--- config.mk ---
export PLATFORM = ihp-sg13g2
export DESIGN_NAME = field_row_prefetch
export DESIGN_NICKNAME = d
export VERILOG_FILES = /design/src/rtl/field_pkg.sv /design/src/rtl/field_row_locator.sv /design/src/rtl/field_row_prefetch.sv
export SDC_FILE = /design/constraint.sdc
export NUM_CORES = 1
export LEC_CHECK = 0
export BUFFER_PORTS_ARGS = -buffer_cell sg13g2_buf_2
export CORE_UTILIZATION = 57
export CTS_CLUSTER_DIAMETER = 60
export CTS_CLUSTER_SIZE = 7
export DETAILED_ROUTE_END_ITERATION = 6
export PLACE_DENSITY = 0.79
export SLEW_MARGIN = 20
export SYNTH_ARGS = -nofsm -noshare
export SYNTH_HDL_FRONTEND = slang
export SYNTH_SLANG_ARGS = --single-unit
export TNS_END_PERCENT = 1
--- constraint.sdc ---
create_clock -name clk -period 2.7 [get_ports clk]
set_input_delay 0.27 -clock clk [delete_from_list [all_inputs] [get_ports clk]]
set_output_delay 0.27 -clock clk [all_outputs]
set_load 0.01 [all_outputs]
--- src/rtl/field_pkg.sv ---
// Shared types and geometry for the field cell RAM and its row prefetcher.
package field_pkg;

  localparam int PIX_WIDTH   = 12;
  localparam int BRICK_Y     = 25;
  localparam int BRICK_X_CNT = 10;
  localparam int BRICK_Y_CNT = 20;
  localparam int BORDER_Y    = 2;
  localparam int CELL_W      = 3;

  localparam int ADDR_W = $clog2(BRICK_X_CNT * BRICK_Y_CNT);
  localparam int ROW_W  = $clog2(BRICK_Y_CNT);
  localparam int COL_W  = $clog2(BRICK_X_CNT);

  typedef logic [CELL_W-1:0] cell_t;

  // 0 is empty; 1..7 are piece colours.
  localparam cell_t CELL_EMPTY = '0;

  typedef enum logic [1:0] {
    IDLE  = 2'd0,
    FETCH = 2'd1,
    DRAIN = 2'd2
  } fsm_t;

  function automatic logic [PIX_WIDTH-1:0] row_top(input int r);
    return PIX_WIDTH'((r + 1) * BORDER_Y + r * BRICK_Y);
  endfunction

  function automatic logic [ADDR_W-1:0] addr_of(input logic [ROW_W-1:0] row,
                                                input logic [COL_W-1:0] col);
    return ADDR_W'(row) * ADDR_W'(BRICK_X_CNT) + ADDR_W'(col);
  endfunction

endpackage

--- src/rtl/field_row_locator.sv ---
// Maps a pixel offset from the field top to the brick row it falls in, if any.
module field_row_locator
  import field_pkg::*;
(
  input  logic [PIX_WIDTH-1:0] i_off,
  output logic                 o_hit,
  output logic [ROW_W-1:0]     o_row
);

  // Wrapped (negative) offsets are huge unsigned values and match no row.
  always_comb begin
    o_hit = 1'b0;
    o_row = '0;
    for (int r = 0; r < BRICK_Y_CNT; r++) begin
      if (i_off >= row_top(r) && i_off <= row_top(r) + PIX_WIDTH'(BRICK_Y - 1)) begin
        o_hit = 1'b1;
        o_row = ROW_W'(r);
      end
    end
  end

endmodule

--- src/rtl/field_row_prefetch.sv ---
// Prefetches the brick row of the next display line into a double-buffered
// line cache and arbitrates the single-port field RAM with game logic.
module field_row_prefetch
  import field_pkg::*;
(
  input  logic                 clk,
  input  logic                 rst,
  input  logic [PIX_WIDTH-1:0] start_y_i,
  input  logic                 line_start_i,
  input  logic [PIX_WIDTH-1:0] next_pix_y_i,
  output logic [ADDR_W-1:0]    mem_addr_o,
  output logic                 mem_we_o,
  output cell_t                mem_wdata_o,
  input  cell_t                mem_rdata_i,
  input  logic                 game_valid_i,
  output logic                 game_ready_o,
  input  logic                 game_we_i,
  input  logic [ROW_W-1:0]     game_row_i,
  input  logic [COL_W-1:0]     game_col_i,
  input  cell_t                game_wdata_i,
  output logic                 game_rsp_valid_o,
  output cell_t                game_rsp_data_o,
  input  logic [COL_W-1:0]     disp_col_i,
  output cell_t                disp_cell_o,
  output logic                 disp_hit_o,
  output logic                 overrun_o
);

  localparam logic [COL_W-1:0] NUM_COLS = COL_W'(BRICK_X_CNT);
  localparam logic [COL_W-1:0] LAST_COL = COL_W'(BRICK_X_CNT - 1);

  fsm_t r_state, w_state_nxt;

  cell_t            r_cache [2][BRICK_X_CNT];
  logic             r_front_ptr, r_front_hit, r_back_valid;
  logic [ROW_W-1:0] r_front_row, r_back_row;
  logic             r_pending_valid, r_pending_hit;
  logic [ROW_W-1:0] r_pending_row;
  logic [COL_W-1:0] r_col, r_cap_col;
  logic             r_cap_en, r_overrun, r_rsp_valid, r_disp_hit;
  cell_t            r_disp_cell;

  logic [PIX_WIDTH-1:0] w_off;
  logic                 w_loc_hit, w_busy, w_start, w_game_acc, w_back_ptr;
  logic [ROW_W-1:0]     w_loc_row;

  assign w_off = next_pix_y_i - start_y_i;

  field_row_locator u_locator (
    .i_off (w_off),
    .o_hit (w_loc_hit),
    .o_row (w_loc_row)
  );

  assign w_busy     = (r_state != IDLE);
  assign w_back_ptr = ~r_front_ptr;
  // A strobe during a fetch forces a restart even when the row is unchanged.
  assign w_start    = line_start_i && w_loc_hit &&
                      (w_busy || !(r_pending_valid && (w_loc_row == r_pending_row)));
  assign w_game_acc = game_valid_i && game_ready_o;

  assign game_ready_o     = (r_state == IDLE) && !line_start_i && !rst;
  assign game_rsp_valid_o = r_rsp_valid;
  assign game_rsp_data_o  = r_rsp_valid ? mem_rdata_i : CELL_EMPTY;
  assign disp_cell_o      = r_disp_cell;
  assign disp_hit_o       = r_disp_hit;
  assign overrun_o        = r_overrun;

  always_ff @(posedge clk) begin
    if (rst) r_state <= IDLE;
    else     r_state <= w_state_nxt;
  end

  always_comb begin
    w_state_nxt = r_state;
    mem_addr_o  = '0;
    mem_we_o    = 1'b0;
    mem_wdata_o = CELL_EMPTY;
    if (line_start_i) begin
      w_state_nxt = w_start ? FETCH : IDLE;
    end else begin
      case (r_state)
        FETCH:   if (r_col == LAST_COL) w_state_nxt = DRAIN;
        DRAIN:   w_state_nxt = IDLE;
        default: w_state_nxt = IDLE;
      endcase
    end
    if (r_state == FETCH) begin
      mem_addr_o = addr_of(r_back_row, r_col);
    end else if (w_game_acc) begin
      mem_addr_o  = addr_of(game_row_i, game_col_i);
      mem_we_o    = game_we_i;
      mem_wdata_o = game_we_i ? game_wdata_i : CELL_EMPTY;
    end
  end

  always_ff @(posedge clk) begin
    if (rst) begin
      r_front_ptr     <= 1'b0;
      r_front_hit     <= 1'b0;
      r_front_row     <= '0;
      r_back_valid    <= 1'b0;
      r_back_row      <= '0;
      r_pending_valid <= 1'b0;
      r_pending_hit   <= 1'b0;
      r_pending_row   <= '0;
      r_col           <= '0;
      r_cap_col       <= '0;
      r_cap_en        <= 1'b0;
      r_overrun       <= 1'b0;
      r_rsp_valid     <= 1'b0;
      r_disp_hit      <= 1'b0;
      r_disp_cell     <= CELL_EMPTY;
    end else begin
      r_rsp_valid <= w_game_acc && !game_we_i;
      r_disp_hit  <= r_front_hit;
      r_disp_cell <= (r_front_hit && disp_col_i < NUM_COLS) ?
                     r_cache[r_front_ptr][disp_col_i] : CELL_EMPTY;

      // RAM data lags the address by one cycle, so capture lags the issue.
      r_cap_en  <= (r_state == FETCH) && !line_start_i;
      r_cap_col <= r_col;
      if (r_cap_en) r_cache[w_back_ptr][r_cap_col] <= mem_rdata_i;
      if (r_state == FETCH) r_col <= r_col + 1'b1;
      if (r_state == DRAIN && !line_start_i) r_back_valid <= 1'b1;

      if (w_game_acc && game_we_i && game_col_i < NUM_COLS) begin
        if (r_front_hit && r_front_row == game_row_i)
          r_cache[r_front_ptr][game_col_i] <= game_wdata_i;
        if (r_back_valid && r_back_row == game_row_i)
          r_cache[w_back_ptr][game_col_i] <= game_wdata_i;
      end

      if (line_start_i) begin
        if (w_busy) begin
          r_overrun    <= 1'b1;
          r_back_valid <= 1'b0;
          r_front_hit  <= 1'b0;
        end else begin
          r_front_hit <= r_pending_hit;
          if (r_back_valid) begin
            r_front_ptr  <= ~r_front_ptr;
            r_front_row  <= r_back_row;
            r_back_valid <= 1'b0;
          end
        end
        r_pending_hit   <= w_loc_hit;
        r_pending_row   <= w_loc_row;
        r_pending_valid <= w_loc_hit;
        if (w_start) begin
          r_back_row <= w_loc_row;
          r_col      <= '0;
        end
      end
    end
  end

endmodule
# ---- Word-level counts from Yosys, hierarchy flattened
# Memory sizes are Yosys's and may differ from the RTL's. A register that Yosys moved wholly into a read port is not among the register bits.
# Index checks and enable logic that the tools add are counted.
# Widths: inputs -> output; s select.
dict set report op_classes {
  addsub 4
  mul 2
  n_lt_le_gt_ge 47
  n_eq_ne 7
  mux 109
  bitwise_logic 36
  reduce_logical 47
}
# cell n
set op_table {}
lappend op_table {{$ge 12x9->1 const B} 9}
lappend op_table {{$le 12x9->1 const B} 9}
lappend op_table {{$mux 30} 3}
lappend op_table {{$mux 1} 69}
lappend op_table {{$ge 12x8->1 const B} 5}
lappend op_table {{$le 12x8->1 const B} 5}
lappend op_table {{$mux 4} 11}
lappend op_table {{$logic_and 1x1->1} 36}
lappend op_table {{$mux 3} 12}
lappend op_table {{$or 1x1->1} 30}
lappend op_table {{$demux 3 s4} 2}
lappend op_table {{$ge 12x7->1 const B} 2}
lappend op_table {{$le 12x10->1 const B} 2}
lappend op_table {{$le 12x7->1 const B} 2}
lappend op_table {{$mux 5} 4}
lappend op_table {{$add 8x4->8} 2}
lappend op_table {{$mux 8} 2}
lappend op_table {{$eq 5x5->1} 3}
lappend op_table {{$ge 5x5->1 const B} 3}
lappend op_table {{$not 4->5} 3}
lappend op_table {{$mul 5x3->7 const B} 2}
lappend op_table {{$bmux 3 s4} 1}
lappend op_table {{$ge 12x10->1 const B} 1}
lappend op_table {{$ge 12x2->1 const B} 1}
lappend op_table {{other kinds (21)} 33}
dict set report totals {
  reg_bits 36
  ram_bits 60
  inputBits 48
  output_inout_bits 22
  word_cells 268
  mem_count 1
}
# memory depth width read_ports rd_clocked_by_memory_dff write_ports line_no
set mem_list {}
lappend mem_list {r_cache 2 30 1 1 2 field_row_prefetch.sv:34} ;# cell_t r_cache [2][BRICK_X_CNT];

# ---- Longest topological paths before layout
# Gate-level depths: netlist (run 1).
dict set report logic_depth {
  depth_word 29
  depth_mapped 21
  depth_no_buf 14
}

# ---- Modules after synthesis
# From an unflattened synthesis (run 1), not the netlist that was laid out.
dict set report unflattened {
  hier_cells 1053
  area_unflattened_um2 14662.3
}
# module instances cells_each area_per_inst_um2 seq_area_each_um2
set by_module_without_submodules {}
lappend by_module_without_submodules {field_row_prefetch 1 882 12782.8 4751.9}
lappend by_module_without_submodules {field_row_locator 1 171 1879.5 0.0}

# ---- Least setup slack after synthesis (run 1)
# Ideal clock, no wire load.
dict set report synth_timing {
  path_kind {input -> register}
  start {in start_y_i[1]}
  end {reg r_col[0]}
  setup_time_ns 0.116
  arrival_ns 2.622
  t_required_ns 2.584
  path_slack_ns -0.038
  stages 21
  n_path_buf 7
  cell_sequence {buf_8 -> nand2b_2 -> buf_8 -> a221oi_1 -> buf_2 -> or4_1 -> buf_4 -> nand3_1 -> buf_4 -> a221oi_1 -> buf_2 -> a221oi_1 -> a21o_1 -> a21o_1 -> a221oi_1 -> mux2_1 -> nor3_1 -> nand4_1 -> buf_4 -> a21oi_2 -> and2_1}
}
dict set report synth_between {
  elab_chain_cells 29
  elab_cells_between_ends 108
  classes_between {add/sub (1); order compare (40); eq/ne (1); mux (41); reduce/logical (25)}
}
# item line_no
set synth_lines {}
lappend synth_lines {{from (decl)} field_row_prefetch.sv:8} ;# input logic [PIX_WIDTH-1:0] start_y_i,
lappend synth_lines {{$sub 12x12->12 (*)} field_row_prefetch.sv:47} ;# assign w_off = next_pix_y_i - start_y_i;
lappend synth_lines {{$ge 12x5->1 / $le 12x6->1 (equally long branches)} field_row_locator.sv:15} ;# if (i_off >= row_top(r) && i_off <= row_top(r) + PIX_WIDTH'(BRICK_Y - 1)) begin
lappend synth_lines {{$logic_and 1x1->1} field_row_locator.sv:15}
lappend synth_lines {{$mux 1} field_row_locator.sv:15}
lappend synth_lines {{$mux 2 (2 in a row)} field_row_locator.sv:15}
lappend synth_lines {{$mux 3 (4 in a row)} field_row_locator.sv:15}
lappend synth_lines {{$mux 4 (8 in a row)} field_row_locator.sv:15}
lappend synth_lines {{$mux 5 (4 in a row)} field_row_locator.sv:15}
lappend synth_lines {{$eq 5x5->1} field_row_prefetch.sv:59} ;# (w_busy || !(r_pending_valid && (w_loc_row == r_pending_row)));
lappend synth_lines {{$logic_and 1x1->1} field_row_prefetch.sv:59}
lappend synth_lines {{$logic_not 1->1} field_row_prefetch.sv:59}
lappend synth_lines {{$logic_or 1x1->1} field_row_prefetch.sv:59}
lappend synth_lines {{$logic_and 1x1->1 (*)} field_row_prefetch.sv:58} ;# assign w_start = line_start_i && w_loc_hit &&
lappend synth_lines {{$mux 4 (*)} field_row_prefetch.sv:150} ;# if (w_start) begin
lappend synth_lines {{$mux 4 (*)} field_row_prefetch.sv:134} ;# if (line_start_i) begin
lappend synth_lines {{to (signal assigned)} field_row_prefetch.sv:124} ;# if (r_state == FETCH) r_col <= r_col + 1'b1;
lappend synth_lines {{to (decl)} field_row_prefetch.sv:39} ;# logic [COL_W-1:0] r_col, r_cap_col;
# Mark *: on every way between the ends. The rest lies on a longest branch, timed or not.
# A chain may end at the register's enable or synchronous reset.

# ---- Final worst setup path (run 1)
dict set report layout_timing {
  start {in start_y_i[1]}
  end {reg r_back_row[0]}
}
dict set report layout_between {
  elab_chain_cells 28
  elab_cells_between_ends 107
  classes_between {add/sub (1); order compare (40); eq/ne (1); mux (39); reduce/logical (26)}
}
# item line_no
set layout_lines {}
lappend layout_lines {{$sub 12x12->12 (*)} field_row_prefetch.sv:47}
lappend layout_lines {{$ge 12x5->1 / $le 12x6->1 (equally long branches)} field_row_locator.sv:15}
lappend layout_lines {{$logic_and 1x1->1} field_row_locator.sv:15}
lappend layout_lines {{$mux 1} field_row_locator.sv:15}
lappend layout_lines {{$mux 2 (2 in a row)} field_row_locator.sv:15}
lappend layout_lines {{$mux 3 (4 in a row)} field_row_locator.sv:15}
lappend layout_lines {{$mux 4 (8 in a row)} field_row_locator.sv:15}
lappend layout_lines {{$mux 5 (4 in a row)} field_row_locator.sv:15}
lappend layout_lines {{$eq 5x5->1} field_row_prefetch.sv:59}
lappend layout_lines {{$logic_and 1x1->1} field_row_prefetch.sv:59}
lappend layout_lines {{$logic_not 1->1} field_row_prefetch.sv:59}
lappend layout_lines {{$logic_or 1x1->1} field_row_prefetch.sv:59}
lappend layout_lines {{$logic_and 1x1->1} field_row_prefetch.sv:58}
lappend layout_lines {{$reduce_and 2->1 (no source line)} --}
lappend layout_lines {{to (signal assigned)} field_row_prefetch.sv:151} ;# r_back_row <= w_loc_row;
lappend layout_lines {{to (decl)} field_row_prefetch.sv:36} ;# logic [ROW_W-1:0] r_front_row, r_back_row;
# Marks and branches as above.

==> metrics.md, run 1 <==
| Metric | Value |
|---|---|
| Final setup fails | `0` |
| VDD IR max | `5550 µV` |
| Total Power | `0.00439 W` |
| First-pass GRT wire length | `64300 µm` |
| R2R Setup Slk | `0.38 ns` |
| Initial Utilization | `0.584` |
| Primary FF master, synth | `dfrbpq_1` |
| Register area share after synthesis | `0.275` |
| Post-route ant nets | `0` |
| Commonest non-fill, non-tap cell in the layout | `buf_1` |
| Clock-pin transition on the worst setup and hold timing paths | `0.03 ns` |
| Worst slew margin | `0.838` |
| Dominant cells by area after synthesis | `dfrbpq_1, o21ai_1, a21oi_1, nor2_1, nand2_1` |
| CTS tree | `done` |
| Post-CTS Hold Buffers | `0` |
| Number of fill cells in the layout | `1535` |
| Req. time, crit path | `2.84 ns` |
| Final TNS setup | `0 ns` |
| I/O pins | `70` |
| Failing checks | `fanout limit` |
| Initial antenna violation count | `0` |
| CTS Buffer Depth | `2` |
| Vias | `10790` |
| Simple-gate area share of the yosys netlist | `0.306` |
| CTS H-tree lvls | `4` |
| Int Power | `0.00332 W` |
| Synth warn | `1` |
| Worst hold path type | `in -> reg` |
| Pwr dens | `218 nW/µm²` |
| PortBufs | `69` |
| Die height | `209 µm` |
| 1st-iter DRT viols | `811` |
| GR Overflow Total | `0` |
| Worst setup margin | `0.161 ns` |
| Yosys reg bits | `97` |
| Post-synth top area share | `0.275` |
| Worst-margin pin slew | `0.406 ns` |
| Yosys top cell by area | `dfrbpq_1` |
| Vias in the first global route | `10347` |
| DRC errors left | `0` |
| Drt total wl | `40700 µm` |
| Clock skew | `0.00533 ns` |
| Fin. max-slew vios | `0` |
| Die X | `209 µm` |
| Combinational share of power | `0.233` |
| Hpwl dp | `32800 µm` |
| Dpl cell area | `19200 µm²` |
| Cell Area, Synth | `17300 µm²` |
| Final #Nets | `1705` |
| Net Sw Power | `0.00108 W` |
| Max-cap violations | `0` |
| Cell count after synthesis | `1362` |
| Share of layout cells above drive strength 1 | `0.0832` |
| P&R area growth vs syn | `16.5%` |
| Core Area | `29600 µm²` |
| Status | `finished with violations` |
| XOR/XNOR Fraction of Synth Area | `0.0454` |
| Worst setup path start | `start_y_i[1]` |
| Hold path depth | `2` |
| Pin count of the biggest net entering global routing | `17` |
| Clock power frac | `0.308` |
| Worst Path Arrival | `2.68 ns` |
| Final GP Congestion | `0.572` |
| Crit path time final | `2.54 ns` |
| Sequential Area | `4750 µm²` |
| Vias per inst | `6.46` |
| Clock Sinks | `97` |
| R2r endpoint | `r_cache[1][24]` |
| Largest family of logic cells by synthesized area | `simple AND/OR/NAND/NOR gates` |
| Multi-input logic area | `11000 µm²` |
| Critical path class | `in -> reg` |
| Placement Setup Slack | `-0.168 ns` |
| 1st-pass router iterations | `4` |
| Critical Path Fanout Max | `8` |
| Avg WL per Cell | `24.4 µm` |
| Root buffer cell | `buf_8` |
| Clock Latency Late Sink | `0.30 ns` |
| Hold Vio Cnt, Final | `0` |
| R2r worst-path depth | `14` |
| Worst Hold Launch | `game_we_i` |
| Mux cell area share after synthesis | `0.0532` |
| Number of cell rows | `45` |
| TritonCTS Buffers | `17` |
| Crit start category | `input port` |
| Ant diodes | `0` |
| Routed wl Metal3 | `18800 µm` |
| Crit. End Element | `flop` |
| Fin area | `20100 µm²` |
| Switching fraction of total power | `0.245` |
| Final worst path period share | `0.940` |
| Max-fanout violation count | `1` |
| Tap cells | `0` |
| GR Util All Layers | `0.121` |
| Sequential share of power | `0.459` |
| Hold EP | `game_rsp_valid_o` |
| Reg2reg start | `r_state[0]` |
| Highest-count cells in the layout ignoring fill and taps | `buf_1, nor2_1, nand2_1` |
| Compound-cell area share of the yosys netlist | `0.229` |
| Metal2 wire length | `19200 µm` |
| Core Util, Final | `0.681` |
| Mean post-synth cell area | `12.7 µm²` |
| Number of library cell types mapped by synthesis | `40` |
| Lkg Pwr | `691 nW` |
| Routed wl Metal4 | `2560 µm` |
| Fmax | `394 MHz` |
| Die ar. | `43700 µm²` |
-- sequential cells by signal, indices dropped and copies added, names as in the netlist, 2 cells and up, named ones only --
register       count
disp_cell_o        3
r_pending_row      5
r_front_row        5
r_cache           60
r_col              4
r_state            2
r_cap_col          4
r_back_row         5
-- worst max-delay path by stage --
stage	to	slack, ns
after detailed placement	r_back_row[0]	-0.17
after floorplan	r_col[0]	0.008
final	r_back_row[0]	0.16
after CTS	r_back_row[0]	0.11
after global placement	r_col[1]	-0.07
after global routing	r_col[2]	-0.02
-- critical path, cell delays in order --
cell      delay (ns)
buf_2           0.06
nand2b_2        0.11
a221oi_1        0.19
buf_8           0.14
buf_2           0.09
or3_2           0.15
nand4_1         0.14
and4_1          0.16
and2_1          0.14
a21o_1          0.14
a21o_1          0.13
a221oi_1        0.22
buf_2           0.14
nand3_1         0.11
o21ai_1         0.19
buf_1           0.11
nor2_1          0.04
a221oi_1        0.15
-- layer usage --
| layer | global-route usage | part of all wire | vias to the layer above |
|---|---|---|---|
| Metal1 | - | - | 5350 |
| Metal2 | 0.288 | 0.47 | 4919 |
| Metal3 | 0.201 | 0.46 | 508 |
| Metal4 | 0.00331 | 0.063 | 13 |
| Metal5 | 0.000394 | 0.0024 | - |
-- kinds of logic (layout without fill, tap and decap cells) --
kind of cell | count (synthesis) | in the layout
XOR/XNOR | 54 | 54
AND/OR/NAND/NOR | 604 | 604
flip-flops | 97 | 97
AO/OA/AOI/OAI | 381 | 381
other | 1 | 97
buffers and inverters | 192 | 404
multiplexers | 33 | 33
-- area by class of cell --
class | instances | area share
inverters | 68 | 0.0185
clock buffers | 17 | 0.0372
multi-input cells | 1072 | 0.545
flip-flops and latches | 97 | 0.236
repair buffers | 304 | 0.124
clock inverters | 15 | 0.00406
tie cells | 97 | 0.0350
-- metrics by stage --
| stage | cells | hold WS (ns) |
|---|---|---|
| 2_1_floorplan | 1458 | 0.260 |
| 3_5_place_dp | 1631 | 0.280 |
| 6_report | 1670 | 0.124 |
| 3_3_place_gp | 1631 | 0.277 |
| 4_1_cts | 1663 | 0.114 |
| 5_1_grt | 1670 | 0.114 |
-- synth_stat cells (20+ instances only) --
library cell  instances
a21o_1               34
nand2b_1             27
and2_1               45
nor2_1              143
a21oi_1             115
a22oi_1              66
o21ai_1             118
nand3_1              36
inv_1                67
xnor2_1              34
nor3_1               51
buf_1                84
nor2b_1              57
dfrbpq_1             97
nand2_1             137
xor2_1               20
buf_4                27
a221oi_1             47
-- power groups by stage --
stage	Clock, W	Combinational [W]	Sequential [W]
after CTS	0.00137	0.000990	0.00202
after detailed placement	0	0.000982	0.00203
after global placement	0	0.000965	0.00203
after floorplan	0	0.000696	0.00201
final	0.00135	0.00102	0.00202
after global routing	0.00142	0.00112	0.00202
-- what timing repair did --
action	CTS	global route
resized for setup	0	6
setup buffers	0	7
endpoints found under the hold margin	0	0
setup endpoints to repair	0	9
(Power assumes the default switching activity.)
==> run 2: changes to the inputs <==
CORE_UTILIZATION = 56   (was 57)
SYNTH_HIERARCHICAL = 1   (was default)
==> metrics.md, run 2 <==
| Metric | Value |
|---|---|
| Status | `finished with violations` |
| Failing checks | `fanout limit, setup timing` |
| Drt total wl | `32700 µm (-20%)` |
| Mux cell area share after synthesis | `0.0703 (+0.0171)` |
| Lkg Pwr | `614 nW (-11%)` |
| Worst slew margin | `0.758 (-0.0804)` |
| Ant diodes | `0 (unchanged)` |
| GR Util All Layers | `0.113 (-0.00810)` |
| Initial Utilization | `0.573 (-0.0115)` |
| CTS Buffer Depth | `2 (unchanged)` |
| 1st-pass router iterations | `5 (+1)` |
| Hold Vio Cnt, Final | `0 (unchanged)` |
| Largest family of logic cells by synthesized area | `simple AND/OR/NAND/NOR gates` |
| Max-cap violations | `0 (unchanged)` |
| Post-CTS Hold Buffers | `0 (unchanged)` |
| Placement Setup Slack | `-0.291 ns (-0.123 ns)` |
| TritonCTS Buffers | `17 (unchanged)` |
| Crit start category | `input port` |
| Max-fanout violation count | `1 (unchanged)` |
| Avg WL per Cell | `24.7 µm (+1.2%)` |
| Worst setup margin | `-0.000207 ns (-0.161 ns)` |
| VDD IR max | `7640 µV (+38%)` |
| GRT busiest layer | `Metal2` |
| Final worst path period share | `1.00 (+0.0597)` |
| Fin. max-slew vios | `0 (unchanged)` |
| Critical path class | `in -> reg` |
| Highest-count cells in the layout ignoring fill and taps | `buf_1, nand2_1, dfrbpq_1, tiehi, o21ai_1` |
| Share of layout cells above drive strength 1 | `0.101 (+0.0178)` |
| Pwr dens | `243 nW/µm² (+11%)` |
| Tap cells | `0 (unchanged)` |
| Clock skew | `0.0113 ns (+0.00601 ns)` |
| First-pass GRT wire length | `51800 µm (-19%)` |
| Clock Sinks | `97 (unchanged)` |
| Initial antenna violation count | `0 (unchanged)` |
| Compound-cell area share of the yosys netlist | `0.184 (-0.0451)` |
| Die height | `197 µm (-5.8%)` |
| Worst-margin pin slew | `0.608 ns (+0.202 ns)` |
| Hpwl dp | `26000 µm (-21%)` |
| Vias | `8538 (-21%)` |
| Fmax | `370 MHz (-6.0%)` |
| Final TNS setup | `-0.000207 ns (-0.000207 ns)` |
| I/O pins | `70 (unchanged)` |
| Yosys reg bits | `97 (unchanged)` |
| Critical Path Fanout Max | `5 (-3)` |
| Post-route ant nets | `0 (unchanged)` |
| Vias per inst | `6.44 (-0.34%)` |
| 1st-iter DRT viols | `721 (-11%)` |
| Cell Area, Synth | `14700 µm² (-15%)` |
| Worst Path Arrival | `2.87 ns (+0.19 ns)` |
| Pin count of the biggest net entering global routing | `17 (unchanged)` |
| Mean post-synth cell area | `13.9 µm² (+9.9%)` |
| GR Overflow Total | `0 (unchanged)` |
| Most frequent cell after synthesis | `nand2_1` |
| GR Util Metal2 | `0.300 (+0.0122)` |
| Synth top cells by count | `nand2_1, dfrbpq_1, nor2_1, o21ai_1, buf_1` |
| Die ar. | `38700 µm² (-11%)` |
| Yosys top cell by area | `dfrbpq_1` |
| Cell count after synthesis | `1053 (-23%)` |
| GR Util Metal3 | `0.164 (-0.0376)` |
| Largest Register | `r_cache` |
| Core Area | `25600 µm² (-13%)` |
| Dominant cells by area after synthesis | `dfrbpq_1, o21ai_1, nand2_1, mux4_1, nor2_1` |
| CTS tree | `done` |
| Register area share after synthesis | `0.324 (+0.0488)` |
| Number of library cell types mapped by synthesis | `40 (unchanged)` |
| Synth warn | `4 (+3)` |
| Crit path time final | `2.70 ns (+0.161 ns)` |
| Clock-pin transition on the worst setup and hold timing paths | `0.03 ns (about the same)` |
| RSZ-0062 raised after global routing | `yes` |
| Req. time, crit path | `2.87 ns (+0.03 ns)` |
| DRC errors left | `0 (unchanged)` |
| P&R area growth vs syn | `17.7%` |
| Crit. End Element | `flop` |
| Total Power | `0.00419 W (-4.7%)` |
| Clock Latency Late Sink | `0.31 ns (about the same)` |
| Simple-gate area share of the yosys netlist | `0.285 (-0.0211)` |
| PortBufs | `69 (unchanged)` |
| Primary FF master, synth | `dfrbpq_1` |
| Root buffer cell | `buf_8` |
| Commonest non-fill, non-tap cell in the layout | `buf_1` |
| Worst hold path type | `in -> reg` |
| CTS H-tree lvls | `4 (unchanged)` |
| Vias in the first global route | `8181 (-21%)` |
| XOR/XNOR Fraction of Synth Area | `0.0544 (+0.00904)` |
| Metal4 Use GR | `0.00332 (+0.0000114)` |
| Post-synth top area share | `0.324 (+0.0488)` |
| Final #Nets | `1361 (-20%)` |
| Max reg flops | `60 (unchanged)` |
| Number of fill cells in the layout | `1297 (-16%)` |
| Final GP Congestion | `0.548 (-4.1%)` |
| Number of cell rows | `42 (-6.7%)` |
| Die X | `197 µm (-5.8%)` |
| Final setup fails | `1 (+1)` |
==> run 2: routing by layer <==
layer / share of wire / vias to the layer above / wire (µm)
Metal5: 0.0053 / - / 174
Metal4: 0.076 / 17 / 2480
Metal3: 0.40 / 436 / 13200
Metal2: 0.51 / 3840 / 16800
Metal1: - / 4245 / -
==> run 2: cell families (layout without fill, tap and decap cells) <==
group,count (synthesis),in the layout
AO/OA/AOI/OAI,257,257
AND/OR/NAND/NOR,462,462
flip-flops,97,97
other,1,97
buffers and inverters,144,321
multiplexers,37,37
XOR/XNOR,55,55
==> run 2: through the flow <==
| stage | util | instances | hold WS, ns | area (µm²) |
|---|---|---|---|---|
| after detailed placement | 0.641 | 1294 | 0.289 | 16400 |
| after global routing | 0.674 | 1326 | 0.0929 | 17300 |
| after global placement | 0.641 | 1294 | 0.282 | 16400 |
| after floorplan | - | 1149 | 0.260 | 15400 |
| final | 0.674 | 1326 | 0.103 | 17300 |
| after CTS | 0.673 | 1326 | 0.101 | 17200 |
==> run 2: layout make-up <==
class | instances | area, µm² | share of cell area
Timing Repair Buffer | 235 | 1930 | 0.112
Clock buffer | 17 | 749 | 0.0434
Multi-Input combinational cell | 811 | 8740 | 0.507
Tie cell | 97 | 704 | 0.0408
Sequential cell | 97 | 4750 | 0.275
Clock inverter | 15 | 81.6 | 0.00473
Inverter | 54 | 296 | 0.0171
==> run 2: where the power goes <==
part	switching, W	internal (W)
sequential	0.0000339	0.00200
clock	0.000457	0.000904
combinational	0.000465	0.000330
total	0.000956	0.00323
==> run 2: what timing repair did <==
item,CTS,global route
resized for setup,0,7
hold endpoints to repair,0,0
setup buffers,0,0
endpoints found under the setup margin,0,11
==> run 2: path summary, 6_finish.rpt <==
kind	from	end	slack, ns	depth (start not counted)
max	start_y_i[0]	r_back_row[1]	-0.0002	21
min	game_we_i	game_rsp_valid_o	0.10	2
max reg2reg	r_state[1]	r_cache[1][7]	0.39	8
min reg2reg	overrun_o	overrun_o	0.30	2
==> run 2: worst max-delay path: stages <==
cell      delay, ns
buf_2          0.06
nor2b_2        0.08
o21ai_1        0.12
a22oi_1        0.14
nor4_2         0.21
nor3_1         0.10
o21ai_1        0.14
a221oi_1       0.14
buf_2          0.13
nand2b_1       0.10
nor4_2         0.15
nand4_1        0.13
a221oi_1       0.21
nor4_2         0.07
nand3_1        0.07
xnor2_1        0.12
nand4_1        0.15
nor4_2         0.20
buf_2          0.14
o21ai_1        0.06
a21oi_1        0.08
